Note: the PDK is modified. The flow below ran on IHP SG13G2 with a modified .lib file, in which the cells' delays, pin capacitances and power were randomly rescaled. The results are therefore not those of the original IHP SG13G2. The other PDK files (.lef, .gds, wire RC) are unchanged.

**src/rtl/rv32_pkg.sv**
```systemverilog
// Shared rv32 core types and constants used across pipeline stages.
package rv32_pkg;

  localparam int unsigned ILEN = 32;

  localparam logic [31:0] RESET_PC_DEFAULT = 32'h0000_0000;

  // Fetch-to-decode payload: instruction word, its PC and an access-fault flag.
  typedef struct packed {
    logic [ILEN-1:0] instr;
    logic [ILEN-1:0] pc;
    logic            fault;
  } fetch_entry_t;

endpackage

```
**src/rtl/fetch_fifo.sv**
```systemverilog
// Small synchronous FIFO for fetch entries with flush, count and full/empty.
module fetch_fifo #(
  parameter type         entry_t = logic [0:0],
  parameter int unsigned DEPTH   = 4
) (
  input  logic                   clk_i,
  input  logic                   rst_ni,
  input  logic                   flush_i,
  input  logic                   push_i,
  input  entry_t                 data_i,
  input  logic                   pop_i,
  output entry_t                 data_o,
  output logic [$clog2(DEPTH):0] count_o,
  output logic                   full_o,
  output logic                   empty_o
);

  localparam int unsigned PTR_W = $clog2(DEPTH);
  localparam int unsigned CNT_W = PTR_W + 1;

  entry_t             mem_q [DEPTH];
  logic [PTR_W-1:0]   rd_ptr_q;
  logic [PTR_W-1:0]   wr_ptr_q;
  logic [CNT_W-1:0]   count_q;
  logic               do_push;
  logic               do_pop;

  // Status flags and qualified push/pop; the head is read straight from storage.
  always_comb begin
    full_o  = (count_q == CNT_W'(DEPTH));
    empty_o = (count_q == '0);
    do_push = push_i && !full_o;
    do_pop  = pop_i && !empty_o;
    count_o = count_q;
    data_o  = mem_q[rd_ptr_q];
  end

  // Pointer, count and storage update; flush wins over push and pop.
  always_ff @(posedge clk_i) begin
    if (!rst_ni) begin
      rd_ptr_q <= '0;
      wr_ptr_q <= '0;
      count_q  <= '0;
      mem_q    <= '{default: '0};
    end else if (flush_i) begin
      rd_ptr_q <= '0;
      wr_ptr_q <= '0;
      count_q  <= '0;
    end else begin
      if (do_push) begin
        mem_q[wr_ptr_q] <= data_i;
        wr_ptr_q        <= wr_ptr_q + PTR_W'(1);
      end
      if (do_pop) begin
        rd_ptr_q <= rd_ptr_q + PTR_W'(1);
      end
      count_q <= count_q + CNT_W'(do_push) - CNT_W'(do_pop);
    end
  end

endmodule

```
**src/rtl/fetch_stage.sv**
```systemverilog
// Instruction-fetch stage: sequential PC generation, credit-limited memory
// requests, in-order response buffering and redirect flush for decode.
module fetch_stage
  import rv32_pkg::*;
#(
  parameter int unsigned       DATA_W     = 32,
  parameter int unsigned       FIFO_DEPTH = 4,
  parameter logic [DATA_W-1:0] RESET_PC   = DATA_W'(RESET_PC_DEFAULT)
) (
  input  logic              clk_i,
  input  logic              rst_ni,
  output logic              imem_req_valid_o,
  input  logic              imem_req_ready_i,
  output logic [DATA_W-1:0] imem_req_addr_o,
  input  logic              imem_rsp_valid_i,
  input  logic [DATA_W-1:0] imem_rsp_data_i,
  input  logic              imem_rsp_err_i,
  input  logic              redirect_i,
  input  logic [DATA_W-1:0] redirect_pc_i,
  output logic              id_valid_o,
  input  logic              id_ready_i,
  output logic [DATA_W-1:0] id_instr_o,
  output logic [DATA_W-1:0] id_pc_o,
  output logic              id_fault_o
);

  localparam int unsigned CNT_W = $clog2(FIFO_DEPTH) + 1;
  localparam int unsigned SUM_W = CNT_W + 1;

  logic [DATA_W-1:0] pc_q;
  logic [DATA_W-1:0] resp_pc_q;
  logic [CNT_W-1:0]  outstanding_q;
  logic [CNT_W-1:0]  drop_q;
  logic [CNT_W-1:0]  fifo_count;
  logic              fifo_full;
  logic              fifo_empty;
  logic [SUM_W-1:0]  credit_used;
  logic              req_fire;
  logic              drop_rsp;
  logic              push;
  logic              pop;
  logic [DATA_W-1:0] redirect_pc_aligned;
  fetch_entry_t      push_entry;
  fetch_entry_t      head_entry;

  // Request issue: buffered plus in-flight entries never exceed the FIFO size.
  always_comb begin
    credit_used         = {1'b0, fifo_count} + {1'b0, outstanding_q};
    imem_req_valid_o    = rst_ni && !redirect_i && (credit_used < SUM_W'(FIFO_DEPTH));
    imem_req_addr_o     = pc_q;
    req_fire            = imem_req_valid_o && imem_req_ready_i;
    redirect_pc_aligned = redirect_pc_i & ~DATA_W'(3);
  end

  // Response routing and decode handshake.
  always_comb begin
    drop_rsp         = imem_rsp_valid_i && (drop_q != '0);
    push             = imem_rsp_valid_i && !drop_rsp && !redirect_i;
    push_entry.instr = ILEN'(imem_rsp_data_i);
    push_entry.pc    = ILEN'(resp_pc_q);
    push_entry.fault = imem_rsp_err_i;
    id_valid_o       = !fifo_empty && !redirect_i;
    pop              = id_valid_o && id_ready_i;
    id_instr_o       = DATA_W'(head_entry.instr);
    id_pc_o          = DATA_W'(head_entry.pc);
    id_fault_o       = head_entry.fault;
  end

  // PC, response-PC and in-flight bookkeeping. outstanding_q counts every
  // request still owed a response, including ones already marked stale, so on
  // redirect it alone gives the number of responses left to discard.
  always_ff @(posedge clk_i) begin
    if (!rst_ni) begin
      pc_q          <= RESET_PC;
      resp_pc_q     <= RESET_PC;
      outstanding_q <= '0;
      drop_q        <= '0;
    end else begin
      if (redirect_i) begin
        pc_q      <= redirect_pc_aligned;
        resp_pc_q <= redirect_pc_aligned;
        drop_q    <= outstanding_q - CNT_W'(imem_rsp_valid_i);
      end else begin
        if (req_fire) begin
          pc_q <= pc_q + DATA_W'(4);
        end
        if (push) begin
          resp_pc_q <= resp_pc_q + DATA_W'(4);
        end
        if (drop_rsp) begin
          drop_q <= drop_q - CNT_W'(1);
        end
      end
      outstanding_q <= outstanding_q + CNT_W'(req_fire) - CNT_W'(imem_rsp_valid_i);
    end
  end

  fetch_fifo #(
    .entry_t (fetch_entry_t),
    .DEPTH   (FIFO_DEPTH)
  ) u_fifo (
    .clk_i   (clk_i),
    .rst_ni  (rst_ni),
    .flush_i (redirect_i),
    .push_i  (push),
    .data_i  (push_entry),
    .pop_i   (pop),
    .data_o  (head_entry),
    .count_o (fifo_count),
    .full_o  (fifo_full),
    .empty_o (fifo_empty)
  );

`ifndef SYNTHESIS
  // Credit rule guarantees space for every accepted response.
  a_no_overflow: assert property (@(posedge clk_i) disable iff (!rst_ni)
    push |-> !fifo_full);
  // Every response must match an accepted request.
  a_no_out_underflow: assert property (@(posedge clk_i) disable iff (!rst_ni)
    imem_rsp_valid_i |-> (outstanding_q != '0));
  // Stale responses are a subset of in-flight ones.
  a_drop_bounded: assert property (@(posedge clk_i) disable iff (!rst_ni)
    drop_q <= outstanding_q);
`endif

endmodule

```
**config.mk**
```make
export PLATFORM = ihp-sg13g2
export DESIGN_NAME = fetch_stage
export DESIGN_NICKNAME = d
export VERILOG_FILES = /design/src/rtl/rv32_pkg.sv /design/src/rtl/fetch_fifo.sv /design/src/rtl/fetch_stage.sv
export SDC_FILE = /design/constraint.sdc
export NUM_CORES = 1
export LEC_CHECK = 0
export BUFFER_PORTS_ARGS = -buffer_cell sg13g2_buf_2
export CAP_MARGIN = 5
export CORE_MARGIN = 25
export CORE_UTILIZATION = 35
export CTS_BUF_LIST = sg13g2_buf_4 sg13g2_buf_8
export CTS_CLUSTER_SIZE = 5
export DETAILED_ROUTE_END_ITERATION = 16
export LIB_FILES = /design/modified/sg13g2_stdcell_typ_1p20V_25C.lib
export PLACE_DENSITY = 0.65
export SKIP_LAST_GASP = 1
export SYNTH_ARGS = -nofsm -noshare
export SYNTH_HDL_FRONTEND = slang
export SYNTH_SLANG_ARGS = --single-unit
```
**constraint.sdc**
```tcl
create_clock -name clk_i -period 1.3 [get_ports clk_i]
set_clock_uncertainty 0.05 [all_clocks]
set_input_delay 0.195 -clock clk_i [delete_from_list [all_inputs] [get_ports clk_i]]
set_output_delay 0.195 -clock clk_i [all_outputs]
set_load 0.01 [all_outputs]
```
**ihp-sg13g2_excerpts/config.mk**
```make
# From ihp-sg13g2/config.mk (excerpt)
# The design's config.mk overrides what is set with ?=.
export DONT_USE_CELLS += \
sg13g2_lgcp_1 \
sg13g2_sighold \
sg13g2_slgcp_1 \
sg13g2_dfrbp_2
export CORE_MARGIN ?= 17.5
export PLACE_DENSITY ?= 0.65
export MIN_ROUTING_LAYER    ?= Metal2
export MAX_ROUTING_LAYER    ?= Metal5
```
**ihp-sg13g2_excerpts/tech.lef**
```lef
# From ihp-sg13g2/lef/sg13g2_tech.lef (excerpt)
LAYER Metal2
  TYPE ROUTING ;
  DIRECTION VERTICAL ;
  PITCH 0.48 ;
  WIDTH 0.20 ;
END Metal2
LAYER Metal3
  TYPE ROUTING ;
  DIRECTION HORIZONTAL ;
  PITCH 0.42 ;
  WIDTH 0.20 ;
END Metal3
LAYER Metal4
  TYPE ROUTING ;
  DIRECTION VERTICAL ;
  PITCH 0.48 ;
  WIDTH 0.20 ;
END Metal4
LAYER Metal5
  TYPE ROUTING ;
  DIRECTION HORIZONTAL ;
  PITCH 0.42 ;
  WIDTH 0.20 ;
END Metal5
# From ihp-sg13g2/lef/sg13g2_stdcell.lef (excerpt)
SITE CoreSite
  CLASS CORE ;
  SIZE 0.48 BY 3.78 ;
END CoreSite
```
**ihp-sg13g2_excerpts/setRC.tcl**
```tcl
# From ihp-sg13g2/setRC.tcl (excerpt)
# kohm/um and pF/um, for estimates until the routed wires are extracted.
set_layer_rc -layer Metal2 -resistance 2.53519E-03 -capacitance 1.69121E-04
set_layer_rc -layer Metal3 -resistance 1.54329E-03 -capacitance 1.82832E-04
set_layer_rc -layer Metal4 -resistance 6.31424E-04 -capacitance 1.66454E-04
set_layer_rc -layer Metal5 -resistance 6.84051E-04 -capacitance 8.57431E-05
set_wire_rc -signal -resistance 2.07259E-03 -capacitance 1.73072E-04
set_wire_rc -clock -resistance 2.48603E-03 -capacitance 1.44812E-04
```
**ihp-sg13g2_excerpts/modified/cells.lib**
```liberty
/* modified .lib (not the original values) */
/* Excerpt of the modified library that the flow read. It holds, for a selection of cell families,
   the type with the most instances after synthesis of run 1. It also covers part of the worst setup
   path after layout of run 1. Delay tables are given for some arcs of that path, cut to the rows
   and columns near its slews and loads. Of an arc's conditions, only those that set its delay on
   the path are kept. The other tables are samples, cut to their first index points. Everything else
   is left out. */
/* /design/modified/sg13g2_stdcell_typ_1p20V_25C.lib (modified) */
library (sg13g2_stdcell_typ_1p20V_25C) {
  delay_model : table_lookup;
  capacitive_load_unit (1,pf);
  leakage_power_unit : "1pW";
  time_unit : "1ns";
  voltage_unit : "1V";
  nom_voltage : 1.2;
  power_lut_template (POWER_7x7ds1) {
    variable_1 : input_transition_time;
    variable_2 : total_output_net_capacitance;
  }
  lu_table_template (TIMING_DELAY_7x7ds1) {
    variable_1 : input_net_transition;
    variable_2 : total_output_net_capacitance;
  }
  power_lut_template (passive_POWER_7x1ds1) {
    variable_1 : input_transition_time;
  }
  cell (sg13g2_a21oi_1) {
    area : 9.072;
    cell_leakage_power : 129.359;
    pin (Y) {
      direction : "output";
      function : "!((A1*A2)+B1)";
      max_capacitance : 0.3;
      timing () {
        related_pin : "A1";
        timing_sense : negative_unate;
        timing_type : combinational;
        cell_rise (TIMING_DELAY_7x7ds1) {
          index_1 ("0.0186, 0.0966");
          index_2 ("0.001, 0.0234");
          values ( \
            "0.022986, 0.0875645", \
            "0.0355974, 0.103469" \
          );
        }
      }
    }
    pin (A1) {
      direction : "input";
      capacitance : 0.00310434;
    }
    pin (A2) {
      direction : "input";
      capacitance : 0.00314097;
    }
    pin (B1) {
      direction : "input";
      capacitance : 0.00296464;
    }
  }
  cell (sg13g2_and2_1) {
    area : 9.072;
    cell_leakage_power : 125.225;
    pin (X) {
      direction : "output";
      function : "(A*B)";
      max_capacitance : 0.3;
      timing () {
        related_pin : "A";
        timing_sense : positive_unate;
        timing_type : combinational;
        cell_rise (TIMING_DELAY_7x7ds1) {
          index_1 ("0.0186, 0.0966");
          index_2 ("0.001, 0.0234, 0.039");
          values ( \
            "0.0338117, 0.0688918, 0.0911804", \
            "0.0502285, 0.085805, 0.108055" \
          );
        }
      }
      internal_power () {
        related_pin : "B";
        rise_power (POWER_7x7ds1) {
          index_1 ("0.0186, 0.0966");
          index_2 ("0.001, 0.0234");
          values ( \
            "0.0131908, 0.0138702", \
            "0.0127747, 0.0133828" \
          );
        }
      }
    }
    pin (A) {
      direction : "input";
      capacitance : 0.00251713;
    }
    pin (B) {
      direction : "input";
      capacitance : 0.00251076;
    }
  }
  cell (sg13g2_buf_1) {
    area : 7.2576;
    cell_leakage_power : 63.9839;
    pin (X) {
      direction : "output";
      function : "A";
      max_capacitance : 0.3;
    }
    pin (A) {
      direction : "input";
      capacitance : 0.00224076;
    }
  }
  cell (sg13g2_buf_2) {
    area : 9.072;
    pin (X) {
      direction : "output";
      function : "A";
      max_capacitance : 0.6;
      timing () {
        related_pin : "A";
        timing_sense : positive_unate;
        timing_type : combinational;
        cell_fall (TIMING_DELAY_7x7ds1) {
          index_1 ("0.0186, 0.0966, 0.174");
          index_2 ("0.001, 0.0468");
          values ( \
            "0.053722, 0.10786", \
            "0.0856493, 0.140931", \
            "0.10664, 0.163598" \
          );
        }
      }
    }
    pin (A) {
      direction : "input";
      capacitance : 0.00259307;
    }
  }
  cell (sg13g2_buf_4) {
    area : 14.5152;
    pin (X) {
      direction : "output";
      function : "A";
      max_capacitance : 1.2;
      timing () {
        related_pin : "A";
        timing_sense : positive_unate;
        timing_type : combinational;
        cell_rise (TIMING_DELAY_7x7ds1) {
          index_1 ("0.0186, 0.0966");
          index_2 ("0.001, 0.0936");
          values ( \
            "0.0623592, 0.128895", \
            "0.0990546, 0.166632" \
          );
        }
      }
    }
    pin (A) {
      direction : "input";
      capacitance : 0.00366513;
    }
  }
  cell (sg13g2_buf_8) {
    area : 23.5872;
    pin (X) {
      direction : "output";
      function : "A";
      max_capacitance : 2.4;
      timing () {
        related_pin : "A";
        timing_sense : positive_unate;
        timing_type : combinational;
        cell_rise (TIMING_DELAY_7x7ds1) {
          index_1 ("0.0186, 0.0966, 0.174");
          index_2 ("0.001, 0.1872, 0.312");
          values ( \
            "0.049166, 0.113266, 0.151869", \
            "0.0824371, 0.147572, 0.186043", \
            "0.104083, 0.170945, 0.209334" \
          );
        }
      }
    }
    pin (A) {
      direction : "input";
      capacitance : 0.00848012;
    }
  }
  cell (sg13g2_dfrbpq_1) {
    area : 48.9888;
    cell_leakage_power : 592.199;
    pin (Q) {
      direction : "output";
      function : "IQ";
      max_capacitance : 0.3;
    }
    pin (CLK) {
      direction : "input";
      capacitance : 0.00252041;
      internal_power () {
        rise_power (passive_POWER_7x1ds1) {
          index_1 ("0.0186, 0.0966, 0.174");
          values ( \
            "0.0132562, 0.0127926, 0.0128243" \
          );
        }
      }
    }
    pin (D) {
      direction : "input";
      capacitance : 0.00129185;
    }
    pin (RESET_B) {
      direction : "input";
      capacitance : 0.00462886;
    }
    ff (IQ,IQN) {
      clear : "RESET_B'";
      clocked_on : "CLK";
      next_state : "D";
    }
  }
  cell (sg13g2_dfrbpq_2) {
    area : 50.8032;
    pin (Q) {
      direction : "output";
      function : "IQ";
      max_capacitance : 0.6;
      timing () {
        related_pin : "CLK";
        timing_sense : non_unate;
        timing_type : rising_edge;
        cell_rise (TIMING_DELAY_7x7ds1) {
          index_1 ("0.0186, 0.0966, 0.174");
          index_2 ("0.0468, 0.078");
          values ( \
            "0.1268, 0.149886", \
            "0.146696, 0.169765", \
            "0.160302, 0.183349" \
          );
        }
      }
    }
    pin (CLK) {
      direction : "input";
      capacitance : 0.00252894;
    }
    pin (D) {
      direction : "input";
      capacitance : 0.00129518;
    }
    pin (RESET_B) {
      direction : "input";
      capacitance : 0.00466896;
    }
    ff (IQ,IQN) {
      clear : "RESET_B'";
      clocked_on : "CLK";
      next_state : "D";
    }
  }
  cell (sg13g2_inv_1) {
    area : 5.4432;
    cell_leakage_power : 61.7431;
    pin (Y) {
      direction : "output";
      function : "!(A)";
      max_capacitance : 0.3;
      timing () {
        related_pin : "A";
        timing_sense : negative_unate;
        timing_type : combinational;
        cell_rise (TIMING_DELAY_7x7ds1) {
          index_1 ("0.0186, 0.0966");
          index_2 ("0.001, 0.0234, 0.039");
          values ( \
            "0.0191252, 0.0789541, 0.119167", \
            "0.0370451, 0.118462, 0.160278" \
          );
        }
      }
    }
    pin (A) {
      direction : "input";
      capacitance : 0.00260938;
    }
  }
  cell (sg13g2_mux2_1) {
    area : 18.144;
    cell_leakage_power : 174.901;
    pin (X) {
      direction : "output";
      function : "(!S*A0)+(S*A1)";
      max_capacitance : 0.3;
      internal_power () {
        related_pin : "S";
        rise_power (POWER_7x7ds1) {
          index_1 ("0.0186, 0.0966");
          index_2 ("0.001, 0.0234, 0.039");
          values ( \
            "0.0153397, 0.015983, 0.0160294", \
            "0.0151854, 0.015796, 0.0158947" \
          );
        }
      }
    }
    pin (A0) {
      direction : "input";
      capacitance : 0.00300299;
    }
    pin (A1) {
      direction : "input";
      capacitance : 0.00311538;
    }
    pin (S) {
      direction : "input";
      capacitance : 0.00545433;
    }
  }
  cell (sg13g2_mux4_1) {
    area : 38.1024;
    pin (X) {
      direction : "output";
      function : "(A0*(!S0*!S1))+(A1*(S0*!S1))+(A2*(!S0*S1))+(A3*(S0*S1))";
      max_capacitance : 0.3;
      timing () {
        related_pin : "S0";
        timing_sense : negative_unate;
        timing_type : combinational;
        when : "(A2 * !A3 * S1)";
        cell_fall (TIMING_DELAY_7x7ds1) {
          index_1 ("0.0186, 0.0966");
          index_2 ("0.001, 0.0234");
          values ( \
            "0.109108, 0.154436", \
            "0.13128, 0.176529" \
          );
        }
      }
    }
    pin (A0) {
      direction : "input";
      capacitance : 0.00300499;
    }
    pin (A1) {
      direction : "input";
      capacitance : 0.00298052;
    }
    pin (A2) {
      direction : "input";
      capacitance : 0.00300353;
    }
    pin (A3) {
      direction : "input";
      capacitance : 0.00307023;
    }
    pin (S0) {
      direction : "input";
      capacitance : 0.00890868;
    }
    pin (S1) {
      direction : "input";
      capacitance : 0.00541949;
    }
  }
  cell (sg13g2_nand2_1) {
    area : 7.2576;
    cell_leakage_power : 94.2449;
    pin (Y) {
      direction : "output";
      function : "!(A*B)";
      max_capacitance : 0.3;
      timing () {
        related_pin : "A";
        timing_sense : negative_unate;
        timing_type : combinational;
        cell_rise (TIMING_DELAY_7x7ds1) {
          index_1 ("0.0186, 0.0966");
          index_2 ("0.001, 0.0234, 0.039");
          values ( \
            "0.0170385, 0.0651452, 0.097572", \
            "0.0327792, 0.0971347, 0.130718" \
          );
        }
      }
    }
    pin (A) {
      direction : "input";
      capacitance : 0.00239532;
    }
    pin (B) {
      direction : "input";
      capacitance : 0.00247184;
    }
  }
  cell (sg13g2_nor2_1) {
    area : 7.2576;
    cell_leakage_power : 44.7787;
    pin (Y) {
      direction : "output";
      function : "!(A+B)";
      max_capacitance : 0.3;
      timing () {
        related_pin : "A";
        timing_sense : negative_unate;
        timing_type : combinational;
        cell_rise (TIMING_DELAY_7x7ds1) {
          index_1 ("0.0186, 0.0966");
          index_2 ("0.001, 0.0234, 0.039");
          values ( \
            "0.0264272, 0.108938, 0.165498", \
            "0.0413347, 0.128545, 0.185296" \
          );
        }
      }
    }
    pin (A) {
      direction : "input";
      capacitance : 0.00301027;
    }
    pin (B) {
      direction : "input";
      capacitance : 0.00288987;
    }
  }
  cell (sg13g2_o21ai_1) {
    area : 9.072;
    cell_leakage_power : 75.984;
    pin (Y) {
      direction : "output";
      function : "!((A1+A2)*B1)";
      max_capacitance : 0.3;
      timing () {
        related_pin : "A1";
        timing_sense : negative_unate;
        timing_type : combinational;
        cell_rise (TIMING_DELAY_7x7ds1) {
          index_1 ("0.0186, 0.0966, 0.174");
          index_2 ("0.001, 0.0234, 0.039");
          values ( \
            "0.0340892, 0.11405, 0.168802", \
            "0.0486276, 0.130576, 0.185473", \
            "0.0580808, 0.14472, 0.199817" \
          );
        }
      }
    }
    pin (A1) {
      direction : "input";
      capacitance : 0.00374242;
    }
    pin (A2) {
      direction : "input";
      capacitance : 0.00370807;
    }
    pin (B1) {
      direction : "input";
      capacitance : 0.00356269;
    }
  }
  cell (sg13g2_or2_1) {
    area : 9.072;
    cell_leakage_power : 85.0223;
    pin (X) {
      direction : "output";
      function : "(A+B)";
      max_capacitance : 0.3;
      timing () {
        related_pin : "A";
        timing_sense : positive_unate;
        timing_type : combinational;
        cell_rise (TIMING_DELAY_7x7ds1) {
          index_1 ("0.0186, 0.0966");
          index_2 ("0.001, 0.0234");
          values ( \
            "0.0529847, 0.115001", \
            "0.0879186, 0.150426" \
          );
        }
      }
    }
    pin (A) {
      direction : "input";
      capacitance : 0.00239469;
    }
    pin (B) {
      direction : "input";
      capacitance : 0.00222821;
    }
  }
  cell (sg13g2_tiehi) {
    area : 7.2576;
    cell_leakage_power : 37.743;
    pin (L_HI) {
      direction : "output";
      function : "1";
    }
  }
  cell (sg13g2_xnor2_1) {
    area : 14.5152;
    cell_leakage_power : 105.174;
    pin (Y) {
      direction : "output";
      function : "!(A^B)";
      max_capacitance : 0.3;
      timing () {
        related_pin : "A";
        timing_sense : non_unate;
        timing_type : combinational;
        cell_rise (TIMING_DELAY_7x7ds1) {
          index_1 ("0.0186, 0.0966");
          index_2 ("0.001, 0.0234, 0.039");
          values ( \
            "0.0467806, 0.160317, 0.237658", \
            "0.0704665, 0.187981, 0.265636" \
          );
        }
      }
    }
    pin (A) {
      direction : "input";
      capacitance : 0.00607153;
    }
    pin (B) {
      direction : "input";
      capacitance : 0.00549537;
    }
  }
}
```
# results with the modified .lib
The excerpt's cells in the synthesized netlist of run 1:

Instances and area
* dfrbpq_1: count 325, area 15921.4 um2
* and2_1: count 186, area 1687.4 um2
* mux2_1: count 179, area 3247.8 um2
* a21oi_1: count 136, area 1233.8 um2
* nand2_1: count 125, area 907.2 um2
* buf_1: count 88, area 638.7 um2
* mux4_1: count 63, area 2400.5 um2
* nor2_1: count 47, area 341.1 um2
* o21ai_1: count 37, area 335.7 um2
* buf_2: count 35, area 317.5 um2
* buf_4: count 30, area 435.5 um2
* xnor2_1: count 28, area 406.4 um2
* or2_1: count 21, area 190.5 um2
* inv_1: count 19, area 103.4 um2
* buf_8: count 13, area 306.6 um2
* tiehi: count 1, area 7.3 um2
* types not in the excerpt (22): count 215, area 2554.3 um2
* total: count 1548, area 31035.0 um2

Slew, load and delay along the final worst setup path of run 1:

Extracted parasitics: loads include the wires, and delays are computed at the effective capacitance, not at the whole load.

* path kind: register to output
* launch clock arrival: 0.3064 ns

Arc by arc
* dfrbpq_2: arc CLK->Q, edge in and out rise->rise, input wire delay 0.0000 ns, slew at the input 0.0211 ns, fanout 6, output load 0.0643 pF, arc delay 0.1385 ns
* buf_8: arc A->X, edge in and out rise->rise, input wire delay 0.0010 ns, slew at the input 0.0727 ns, fanout 8, output load 0.0812 pF, arc delay 0.0994 ns
* buf_4: arc A->X, edge in and out rise->rise, input wire delay 0.0016 ns, slew at the input 0.0470 ns, fanout 6, output load 0.0845 pF, arc delay 0.1348 ns
* mux4_1: arc S0->X, edge in and out rise->fall, input wire delay 0.0002 ns, slew at the input 0.0872 ns, fanout 1, output load 0.0206 pF, arc delay 0.1678 ns
* buf_2: arc A->X, edge in and out fall->fall, input wire delay 0.0006 ns, slew at the input 0.0540 ns, fanout 1, output load 0.0159 pF, arc delay 0.0858 ns

* arrival time: 0.9365 ns
* required time: 1.0550 ns
* path slack: 0.1185 ns

# results with the modified .lib
==> results of run 1 <==
cell type report:
type                       instances  area [sq um]  area share (%)
sequential                       325         15900            41.9
multi-input combinational       1030         13000            34.3
timing repair buffer             416          4260            11.2
tie                              329          2390            6.29
clock buffer                      97          2290            6.02
inverter                          19           103           0.272
flip-flops by register name (all words and copies together), names as in the netlist:
signal           cells
outstanding_q        3
u_fifo.count_o       3
u_fifo.wr_ptr_q      2
u_fifo.rd_ptr_q      2
imem_req_addr_o     30
drop_q               3
u_fifo.mem_q       252
resp_pc_q           30
tightest hold or removal path: stages:
cell     delay, ns
buf_2         0.06
nor4_1        0.03
a21oi_1       0.02
xor2_1        0.06
nor2_1        0.02
cells by family (layout without fill, tap and decap cells):
family	count (synthesis)	after routing	synth area share, %
AOI/OAI and AO/OA	195	195	5.96
xor gates and xnor gates	46	46	2.15
buffers and inverters	191	532	6.68
DFF	325	325	51.3
muxes	242	242	18.2
other	2	329	0.0468
and+or+nand+nor	547	547	15.7
how the worst max path moves through the flow:
stage          depth (start not counted)                       startpoint  slack, ns                        endpoint
2_1_floorplan                         12                 imem_rsp_valid_i       0.26   u_fifo.mem_q[51]$_SDFFE_PN0P_
3_3_place_gp                           9                 imem_rsp_valid_i       0.06  u_fifo.mem_q[149]$_SDFFE_PN0P_
3_5_place_dp                          11                 imem_rsp_valid_i      -0.02   u_fifo.mem_q[32]$_SDFFE_PN0P_
4_1_cts                                4  u_fifo.rd_ptr_q[0]$_SDFFE_PP0P_       0.04                      id_pc_o[7]
5_1_grt                                4  u_fifo.rd_ptr_q[1]$_SDFFE_PP0P_      0.001                   id_instr_o[5]
6_report                               4  u_fifo.rd_ptr_q[0]$_SDFFE_PP0P_       0.12                  id_instr_o[21]
what timing repair did:
item                                    CTS  global route
hold buffers                             66             0
endpoints found under the setup margin   18             7
hold endpoints to repair                194             0
gates resized for setup                   4             3
gates cloned                              0             0
power by group through the flow:
stage | clock network [W] | logic [W] | registers [W]
6_report | 0.0108 | 0.00160 | 0.0168
5_1_grt | 0.0114 | 0.00175 | 0.0168
4_1_cts | 0.0110 | 0.00160 | 0.0168
3_5_place_dp | 0 | 0.00142 | 0.0169
3_3_place_gp | 0 | 0.00140 | 0.0169
2_1_floorplan | 0 | 0.00107 | 0.0168
cell usage in the layout, fill, tap and decap left out, types with 7 or more instances in the layout:
| cell type | instances |
|---|---|
| and3_1 | 7 |
| inv_1 | 19 |
| buf_4 | 13 |
| buf_8 | 108 |
| nand2b_1 | 69 |
| a221oi_1 | 10 |
| nand4_1 | 15 |
| a21oi_1 | 136 |
| nand3_1 | 27 |
| a22oi_1 | 9 |
| tiehi | 325 |
| dlygate4sd3_1 | 66 |
| xor2_1 | 18 |
| nand2_1 | 125 |
| nor2b_1 | 11 |
| o21ai_1 | 37 |
| xnor2_1 | 28 |
| mux4_1 | 63 |
| nor2_1 | 47 |
| and2_1 | 186 |
| or2_1 | 21 |
| nor3_1 | 13 |
| buf_2 | 203 |
| mux2_1 | 179 |
| buf_1 | 123 |
| dfrbpq_1 | 323 |
metal layers:
layer | global-route usage, % | vias up | wire length [um]
Metal2 | 16.1 | 5575 | 32200
Metal5 | 0 | - | 0
Metal3 | 11.6 | 178 | 29400
Metal4 | 0.0348 | 0 | 1080
Metal1 | - | 6613 | -
through the flow:
step                worst slack (ns)  setup TNS, ns  util, %
floorplan                      0.264              0        -
global placement              0.0634              0     39.5
detailed placement           -0.0187        -0.0187     39.5
CTS                           0.0351              0     43.4
global route                 0.00134              0     43.4
finish                         0.118              0     43.4
==> results.sh, run 1 <==
export IMPL_placed_area_sq_mm=0.0346
export IMPL_peakVddDrop_v=0.0166
export IMPL_ff2ff_path_depth=10
export IMPL_area_growth_pct=22.4
export IMPL_worstSetupEndpointType="primary output"
export IMPL_syn_area_per_cell_sq_um=20.0
export IMPL_whs_path_depth=5
export IMPL_wl_per_cell_um=28.3
export IMPL_finalCritPeriodShare_pct=90.9
export IMPL_synth_cell_types=38
export IMPL_status="finished with violations"
export IMPL_finalPower_w=0.0292
export IMPL_grt_max_degree=17
export IMPL_cap_violations=0
export IMPL_die_w_um=348
export IMPL_ys_seq_elements=325
export IMPL_numCtsBuffers=82
export IMPL_clkSinkCount=325
export IMPL_failed_checks="max-fanout violations"
export IMPL_drtIter0Drc=538
export IMPL_pwr_share_seq_pct=57.4
export IMPL_yosysSeqAreaShare_pct=51.3
export IMPL_nets=2274
export IMPL_diodes=0
export IMPL_cellPowerDensity_mw_per_mm2=769
export IMPL_num_rows=78
export IMPL_cp_arrival_ns=0.94
export IMPL_grt_pass1_wl_um=96400
export IMPL_synth_ff_type="dfrbpq_1"
export IMPL_grt_ovfl_total=0
export IMPL_die_area_sq_mm=0.121
export IMPL_yosysTopAreaCellShare_pct=51.3
export IMPL_dp_cells=2053
export IMPL_worstMarginPinSlew_ns=0.251
export IMPL_internal_power_w=0.0254
export IMPL_first_pass_iters=7
export IMPL_start_util_pct=35.4
export IMPL_root_buffer="buf_8"
export IMPL_hold_path_startpoint="imem_rsp_valid_i"
export IMPL_crit_chain="buf_8 > buf_4 > mux4_1 > buf_2"
export IMPL_drv_slew=0
export IMPL_io_pin_count=170
export IMPL_synth_top_cell_by_area="dfrbpq_1"
export IMPL_grt_pass1_vias=13399
export IMPL_slowest_delay_ns=0.17
export IMPL_period_needed_ns=1.18
export IMPL_drc_errors=0
export IMPL_slew_limit_headroom_pct=90.0
export IMPL_antenna_found_initial=0
export IMPL_cts_htree_levels=4
export IMPL_clkTransAtPathRegs_ns=0.02
export IMPL_vias=12366
export IMPL_hold_violations=0
export IMPL_postCtsSetupRepairBufs=0
export IMPL_grt_use_total_pct=6.82
export IMPL_clkPwrFrac_pct=37.1
export IMPL_cts_tree="done"
export IMPL_drive_gt1_share_pct=15.3
export IMPL_port_buffers=163
export IMPL_taps=0
export IMPL_synth_area_sq_mm=0.0310
export IMPL_cpMaxStageDelayCell="mux4_1"
export IMPL_final_area_sq_mm=0.0380
export IMPL_p_sw_w=0.00383
export IMPL_reg2reg_to="u_fifo.mem_q[32]$_SDFFE_PN0P_"
export IMPL_postRouteWirelength_um=62700
export IMPL_whs_endpoint="outstanding_q[2]$_SDFF_PN0_"
export IMPL_synth_area_leaders="dfrbpq_1 51%, mux2_1 10%, mux4_1 7.7%"
export IMPL_timing_rr_start="drop_q[0]$_SDFFE_PN0P_"
export IMPL_switching_share_pct=13.1
export IMPL_critPathKind="reg2out"
export IMPL_holdWs_ns=0.0620
export IMPL_crit_buf_inv=3
export IMPL_combPwrFrac_pct=5.5
export IMPL_worst_path_max_fanout=8
export IMPL_viasPerCell=5.58
export IMPL_gp_congestion=0.524
export IMPL_die_h_um=348
export IMPL_postRouteAntennaNets=0
export IMPL_yosysMostFrequentCell="dfrbpq_1"
export IMPL_yosys_warnings=1
export IMPL_critPathRequiredTime_ns=1.05
export IMPL_hp_class="in2reg"
export IMPL_fmax_mhz=846
export IMPL_n_fill_cell=5113
export IMPL_crit_family="buffers and inverters"
export IMPL_hpwl_um=47500
export IMPL_drv_fanout=1
export IMPL_coreArea_sq_mm=0.0876
export IMPL_final_cells=2216
export IMPL_setup_viol=0
export IMPL_startpoint_type="flip-flop"
export IMPL_synth_cells=1548
export IMPL_grt_setup_unrepaired="no"
export IMPL_cts_max_path_buffers=3
export IMPL_clk_latency_ns=0.31
export IMPL_r2r_slack_ns=0.14
export IMPL_leakage_nw=2260
export IMPL_yosys_top_cells_count="325 x dfrbpq_1, 186 x and2_1, 179 x mux2_1"
Note: power is estimated with default switching activity, not from simulation.
==> run 2: changes to the inputs <==
--- a/config.mk
+++ b/config.mk
@@ -13,6 +13,7 @@
 export CTS_CLUSTER_SIZE = 5
 export DETAILED_ROUTE_END_ITERATION = 16
 export LIB_FILES = /design/modified/sg13g2_stdcell_typ_1p20V_25C.lib
+export MAX_ROUTING_LAYER = Metal4
 export PLACE_DENSITY = 0.65
 export SKIP_LAST_GASP = 1
 export SYNTH_ARGS = -nofsm -noshare
# results with the modified .lib
==> run 2 against run 1 <==
The run still ends with max-fanout violations unresolved. Hold slack about the same. Non-clock buffer count stayed put. Sequential power about the same. Maximum frequency fell by 1.5%. Utilization barely moved. Die area unchanged. Critical endpoint is now id_instr_o[5]. Largest cell class unchanged.
==> results.sh, run 2 (same netlist as run 1, synthesis figures left out) <==
export IMPL_status="finished with violations"
export IMPL_failed_checks="max-fanout violations"
export IMPL_use_metal2_pct=16.1
export IMPL_drv_slew=0
export IMPL_grt_setup_unrepaired="no"
export IMPL_setup_viol=0
export IMPL_cts_max_path_buffers=3
export IMPL_grt_max_degree=17
export IMPL_cp_startpoint="u_fifo.rd_ptr_q[0]$_SDFFE_PP0P_"
export IMPL_dp_cells=2053
export IMPL_clkTransAtPathRegs_ns=0.02
export IMPL_grt_ovfl_total=0
export IMPL_hp_class="in2reg"
export IMPL_wl_per_cell_um=28.3
export IMPL_worstMarginPinSlew_ns=0.260
export IMPL_numCtsBuffers=82
export IMPL_postRouteWirelength_um=62700
export IMPL_drv_fanout=1
export IMPL_setup_slack_ns=0.0999
export IMPL_hpwl_um=47500
export IMPL_io_pin_count=170
export IMPL_fmax_mhz=833
export IMPL_viasPerCell=5.56
export IMPL_wl_metal3_um=29400
export IMPL_area_growth_pct=22.4
export IMPL_port_buffers=163
export IMPL_switching_share_pct=13.1
export IMPL_die_area_sq_mm=0.121
export IMPL_whs_path_depth=4
export IMPL_clk_latency_ns=0.31
export IMPL_finalPower_w=0.0292
export IMPL_largest_reg_flops=252
export IMPL_combPwrFrac_pct=5.5
export IMPL_clkPwrFrac_pct=37.1
export IMPL_grt_pass1_wl_um=96700
export IMPL_layout_commonest_cell="tiehi"
export IMPL_cts_tree="done"
export IMPL_largest_register="u_fifo.mem_q"
export IMPL_drive_gt1_share_pct=15.3
export IMPL_cellPowerDensity_mw_per_mm2=769
export IMPL_start_util_pct=35.4
export IMPL_drc_errors=0
export IMPL_timing_rr_start="drop_q[0]$_SDFFE_PN0P_"
export IMPL_vias=12321
export IMPL_whs_endpoint="imem_req_addr_o[24]$_SDFFE_PN0P_"
export IMPL_grt_pass1_vias=13466
export IMPL_ff2ff_path_depth=10
export IMPL_cpMaxStageDelayCell="buf_4"
export IMPL_nets=2274
export IMPL_hold_violations=0
export IMPL_p_sw_w=0.00383
export IMPL_leakage_nw=2260
export IMPL_crit_chain="buf_4 > buf_4 > mux4_1 > buf_2"
export IMPL_reg2reg_to="u_fifo.mem_q[32]$_SDFFE_PN0P_"
export IMPL_pre_cts_slack_ns=-0.0187
export IMPL_final_cells=2216
export IMPL_internal_power_w=0.0254
export IMPL_busiest_layer="Metal2"
export IMPL_worst_path_max_fanout=8
export IMPL_hold_path_startpoint="rst_ni"
export IMPL_coreArea_sq_mm=0.0876
export IMPL_final_cell_mix="325 x tiehi, 323 x dfrbpq_1, 202 x buf_2"
export IMPL_slew_limit_headroom_pct=89.6
export IMPL_num_rows=78
export IMPL_grt_use_metal3_pct=11.6
export IMPL_wl_metal4_um=821
export IMPL_wl_metal2_um=32500
export IMPL_root_buffer="buf_8"
export IMPL_finalCritPeriodShare_pct=92.3
export IMPL_grt_use_total_pct=9.42
export IMPL_slowest_delay_ns=0.16
export IMPL_gp_congestion=0.650
export IMPL_drtIter0Drc=544
export IMPL_taps=0
export IMPL_die_h_um=348
export IMPL_diodes=0
export IMPL_cpMostUsedCell="buf_4"
export IMPL_critPathRequiredTime_ns=1.05
export IMPL_antenna_found_initial=0
export IMPL_startpoint_type="flip-flop"
export IMPL_peakVddDrop_v=0.0167
export IMPL_cts_htree_levels=4
export IMPL_metal4_usage_pct=0.0243
export IMPL_die_w_um=348
export IMPL_worstSetupEndpointType="primary output"
export IMPL_cp_arrival_ns=0.96
export IMPL_first_pass_iters=5
export IMPL_critPathKind="reg2out"
export IMPL_pwr_share_seq_pct=57.4
export IMPL_postRouteAntennaNets=0
export IMPL_cap_violations=0
export IMPL_r2r_slack_ns=0.15
export IMPL_period_needed_ns=1.20
export IMPL_clkSinkCount=325
## run 2: cell types whose count changed in the layout (fill, tap and decap cells not counted)
| cell | delta |
|---|---|
| buf_4 | +2 |
| buf_2 | -1 |
| buf_8 | -1 |
## run 2: through the flow
step           cell area, sq um  hold WS [ns]  utilization, %  setup TNS, ns
3_5_place_dp              34600         0.101            39.5        -0.0187
4_1_cts                   38000        0.0200            43.4              0
5_1_grt                   38000        0.0154            43.4              0
6_report                  38000        0.0622            43.4              0
2_1_floorplan             33400        0.0945               -              0
3_3_place_gp              34600        0.0988            39.5              0
## run 2: area by class of cell
class / instances / area [sq um]
Clock buffer: 97 / 2290
Fill cell: 5117 / 49600
Inverter: 19 / 103
Multi-Input combinational cell: 1030 / 13000
Sequential cell: 325 / 15900
Tie cell: 329 / 2390
Timing Repair Buffer: 416 / 4260
## run 2: worst max-delay path by stage
stage / end / cells after the start / slack (ns)
finish: id_instr_o[5] / 4 / 0.1
CTS: id_pc_o[7] / 4 / 0.04
floorplan: u_fifo.mem_q[51]$_SDFFE_PN0P_ / 12 / 0.26
global placement: u_fifo.mem_q[149]$_SDFFE_PN0P_ / 9 / 0.06
detailed placement: u_fifo.mem_q[32]$_SDFFE_PN0P_ / 11 / -0.02
global route: id_instr_o[5] / 4 / 0.0008
## run 2: timing repair
item	4_1_cts	5_1_grt
setup endpoints to repair	18	7
endpoints found under the hold margin	194	0
setup buffers	0	0
hold buffers	66	0
pin swaps	0	0
resized for setup	4	3
cloned	0	0
## run 2: worst max-delay path, delay by kind of cell (launching register included)
family   cells  cell delay [ns]
buf+inv      3             0.35
flops        1             0.14
mux          1             0.15
## run 2: power groups by stage
stage          clock (W)  combinational (W)  sequential, W
6_report          0.0108            0.00160         0.0168
5_1_grt           0.0114            0.00175         0.0168
4_1_cts           0.0110            0.00160         0.0168
3_5_place_dp           0            0.00142         0.0169
3_3_place_gp           0            0.00140         0.0169
2_1_floorplan          0            0.00107         0.0168
## run 2: per-layer routing
layer	share of wire [%]	up-vias
Metal2	52	5549
Metal5	0	-
Metal4	1.3	0
Metal1	-	6613
Metal3	47	159
==> run 3: changes to the inputs <==
--- a/config.mk
+++ b/config.mk
@@ -9,7 +9,6 @@
 export CAP_MARGIN = 5
 export CORE_MARGIN = 25
 export CORE_UTILIZATION = 35
-export CTS_BUF_LIST = sg13g2_buf_4 sg13g2_buf_8
 export CTS_CLUSTER_SIZE = 5
 export DETAILED_ROUTE_END_ITERATION = 16
 export LIB_FILES = /design/modified/sg13g2_stdcell_typ_1p20V_25C.lib
# results with the modified .lib
==> run 3 against run 2 <==
The run still ends with max-fanout violations unresolved. Cell area increased by 5.4%. Sequential power about the same. Wire length rose by 0.98%. First-iteration DRC count is 5.3% lower. Utilization increased by 2.3 points. Critical path type unchanged. Critical endpoint unchanged.
==> results.sh, run 3 (same netlist as run 1, synthesis figures left out) <==
export IMPL_setup_viol=0
export IMPL_root_buffer="buf_16"
export IMPL_worst_path_max_fanout=8
export IMPL_port_buffers=163
export IMPL_cp_arrival_ns=0.92
export IMPL_wl_per_cell_um=28.6
export IMPL_hpwl_um=47500
export IMPL_first_pass_iters=5
export IMPL_drv_slew=0
export IMPL_diodes=0
export IMPL_failed_checks="max-fanout violations"
export IMPL_cts_max_path_buffers=3
export IMPL_clkSinkCount=325
export IMPL_worstSetupEndpointType="primary output"
export IMPL_clk_latency_ns=0.28
export IMPL_drtIter0Drc=515
export IMPL_coreArea_sq_mm=0.0876
export IMPL_io_pin_count=170
export IMPL_status="finished with violations"
export IMPL_vias=12331
export IMPL_gp_congestion=0.650
export IMPL_viasPerCell=5.57
export IMPL_largest_register="u_fifo.mem_q"
export IMPL_die_area_sq_mm=0.121
export IMPL_n_fill_cell=4927
export IMPL_num_rows=78
export IMPL_pre_cts_slack_ns=-0.0187
export IMPL_antenna_found_initial=0
export IMPL_drv_fanout=1
export IMPL_cpMaxStageDelayCell="buf_4"
export IMPL_drc_errors=0
export IMPL_grt_setup_unrepaired="no"
export IMPL_finalCritPeriodShare_pct=89.8
export IMPL_cts_htree_levels=4
export IMPL_grt_pass1_vias=13513
export IMPL_setup_slack_ns=0.133
export IMPL_leakage_nw=2220
export IMPL_postRouteWirelength_um=63300
export IMPL_grt_pass1_wl_um=97500
export IMPL_worstMarginPinSlew_ns=0.250
export IMPL_fmax_mhz=857
export IMPL_hp_class="in2reg"
export IMPL_grt_ovfl_total=0
export IMPL_die_w_um=348
export IMPL_clkTransAtPathRegs_ns=0.02
export IMPL_cap_violations=0
export IMPL_cts_tree="done"
export IMPL_slowest_delay_ns=0.15
export IMPL_slew_limit_headroom_pct=90.0
export IMPL_taps=0
export IMPL_peakVddDrop_v=0.0154
export IMPL_cpMostUsedCell="buf_4"
export IMPL_area_growth_pct=29.0
export IMPL_grt_use_total_pct=9.46
export IMPL_numCtsBuffers=82
export IMPL_hold_violations=0
export IMPL_start_util_pct=35.4
export IMPL_layout_commonest_cell="tiehi"
export IMPL_critPathRequiredTime_ns=1.05
export IMPL_crit_chain="buf_4 > buf_4 > mux4_1 > buf_2"
export IMPL_die_h_um=348
export IMPL_critPathKind="reg2out"
export IMPL_nets=2271
export IMPL_grt_max_degree=17
export IMPL_finalPower_w=0.0379
export IMPL_period_needed_ns=1.17
export IMPL_postRouteAntennaNets=0
export IMPL_startpoint_type="flip-flop"
export IMPL_final_cell_mix="325 x tiehi, 323 x dfrbpq_1, 203 x buf_2"
export IMPL_largest_reg_flops=252
export IMPL_cellPowerDensity_mw_per_mm2=945
export IMPL_drive_gt1_share_pct=15.3
[run 3: stage by stage]
stage	util (%)	hold slack [ns]	TNS [ns]	instances	area (sq um)
after floorplan	-	0.0945	0	1875	33400
after global placement	39.5	0.0988	0	2052	34600
after detailed placement	39.5	0.101	-0.0187	2053	34600
after CTS	45.7	0.00428	-0.00224	2213	40000
after global routing	45.7	0.0192	0	2213	40000
final	45.7	0.0384	0	2213	40000
[run 3: what timing repair did]
item	in CTS	in global routing
pin swaps	0	0
hold buffers	63	0
resized for setup	2	4
setup buffers	0	0
gates cloned	0	0
hold endpoints to repair	138	0
setup endpoints to repair	11	35
[run 3: power breakdown]
| part | internal [W] | switching (W) |
|---|---|---|
| Sequential | 0.0166 | 0.000168 |
| Combinational | 0.000913 | 0.000683 |
| Clock | 0.0155 | 0.00391 |
[run 3: per-layer routing]
layer	wire, um	global-route usage, %	vias up
Metal1	-	-	6618
Metal2	33100	16.2	5571
Metal3	29400	11.6	142
Metal4	772	0.0348	0
Metal5	0	-	-
[run 3: final cells by class]
| class | instances | area (sq um) | share of cell area (%) |
|---|---|---|---|
| tie | 329 | 2390 | 5.96 |
| sequential | 325 | 15900 | 39.8 |
| multi-input combinational | 1030 | 13000 | 32.5 |
| timing repair buffer | 413 | 4200 | 10.5 |
| clock buffer | 97 | 4400 | 11.0 |
| inverter | 19 | 103 | 0.258 |
[run 3: path summary, 6_finish.rpt]
kind	depth (start not counted)	to	slack [ns]	from
worst min-delay path	4	u_fifo.count_o[2]$_SDFF_PP0_	0.04	id_ready_i
worst max-delay path	4	id_instr_o[5]	0.13	u_fifo.rd_ptr_q[0]$_SDFFE_PP0P_
worst min register to register	2	u_fifo.mem_q[160]$_SDFFE_PN0P_	0.10	u_fifo.mem_q[160]$_SDFFE_PN0P_
worst max register to register	10	u_fifo.mem_q[32]$_SDFFE_PN0P_	0.15	drop_q[0]$_SDFFE_PN0P_
[run 3: critical path, delay by kind of cell (launching register included)]
family / cells / cell delay, ns
buffers and inverters: 3 / 0.35
DFF: 1 / 0.14
muxes: 1 / 0.15
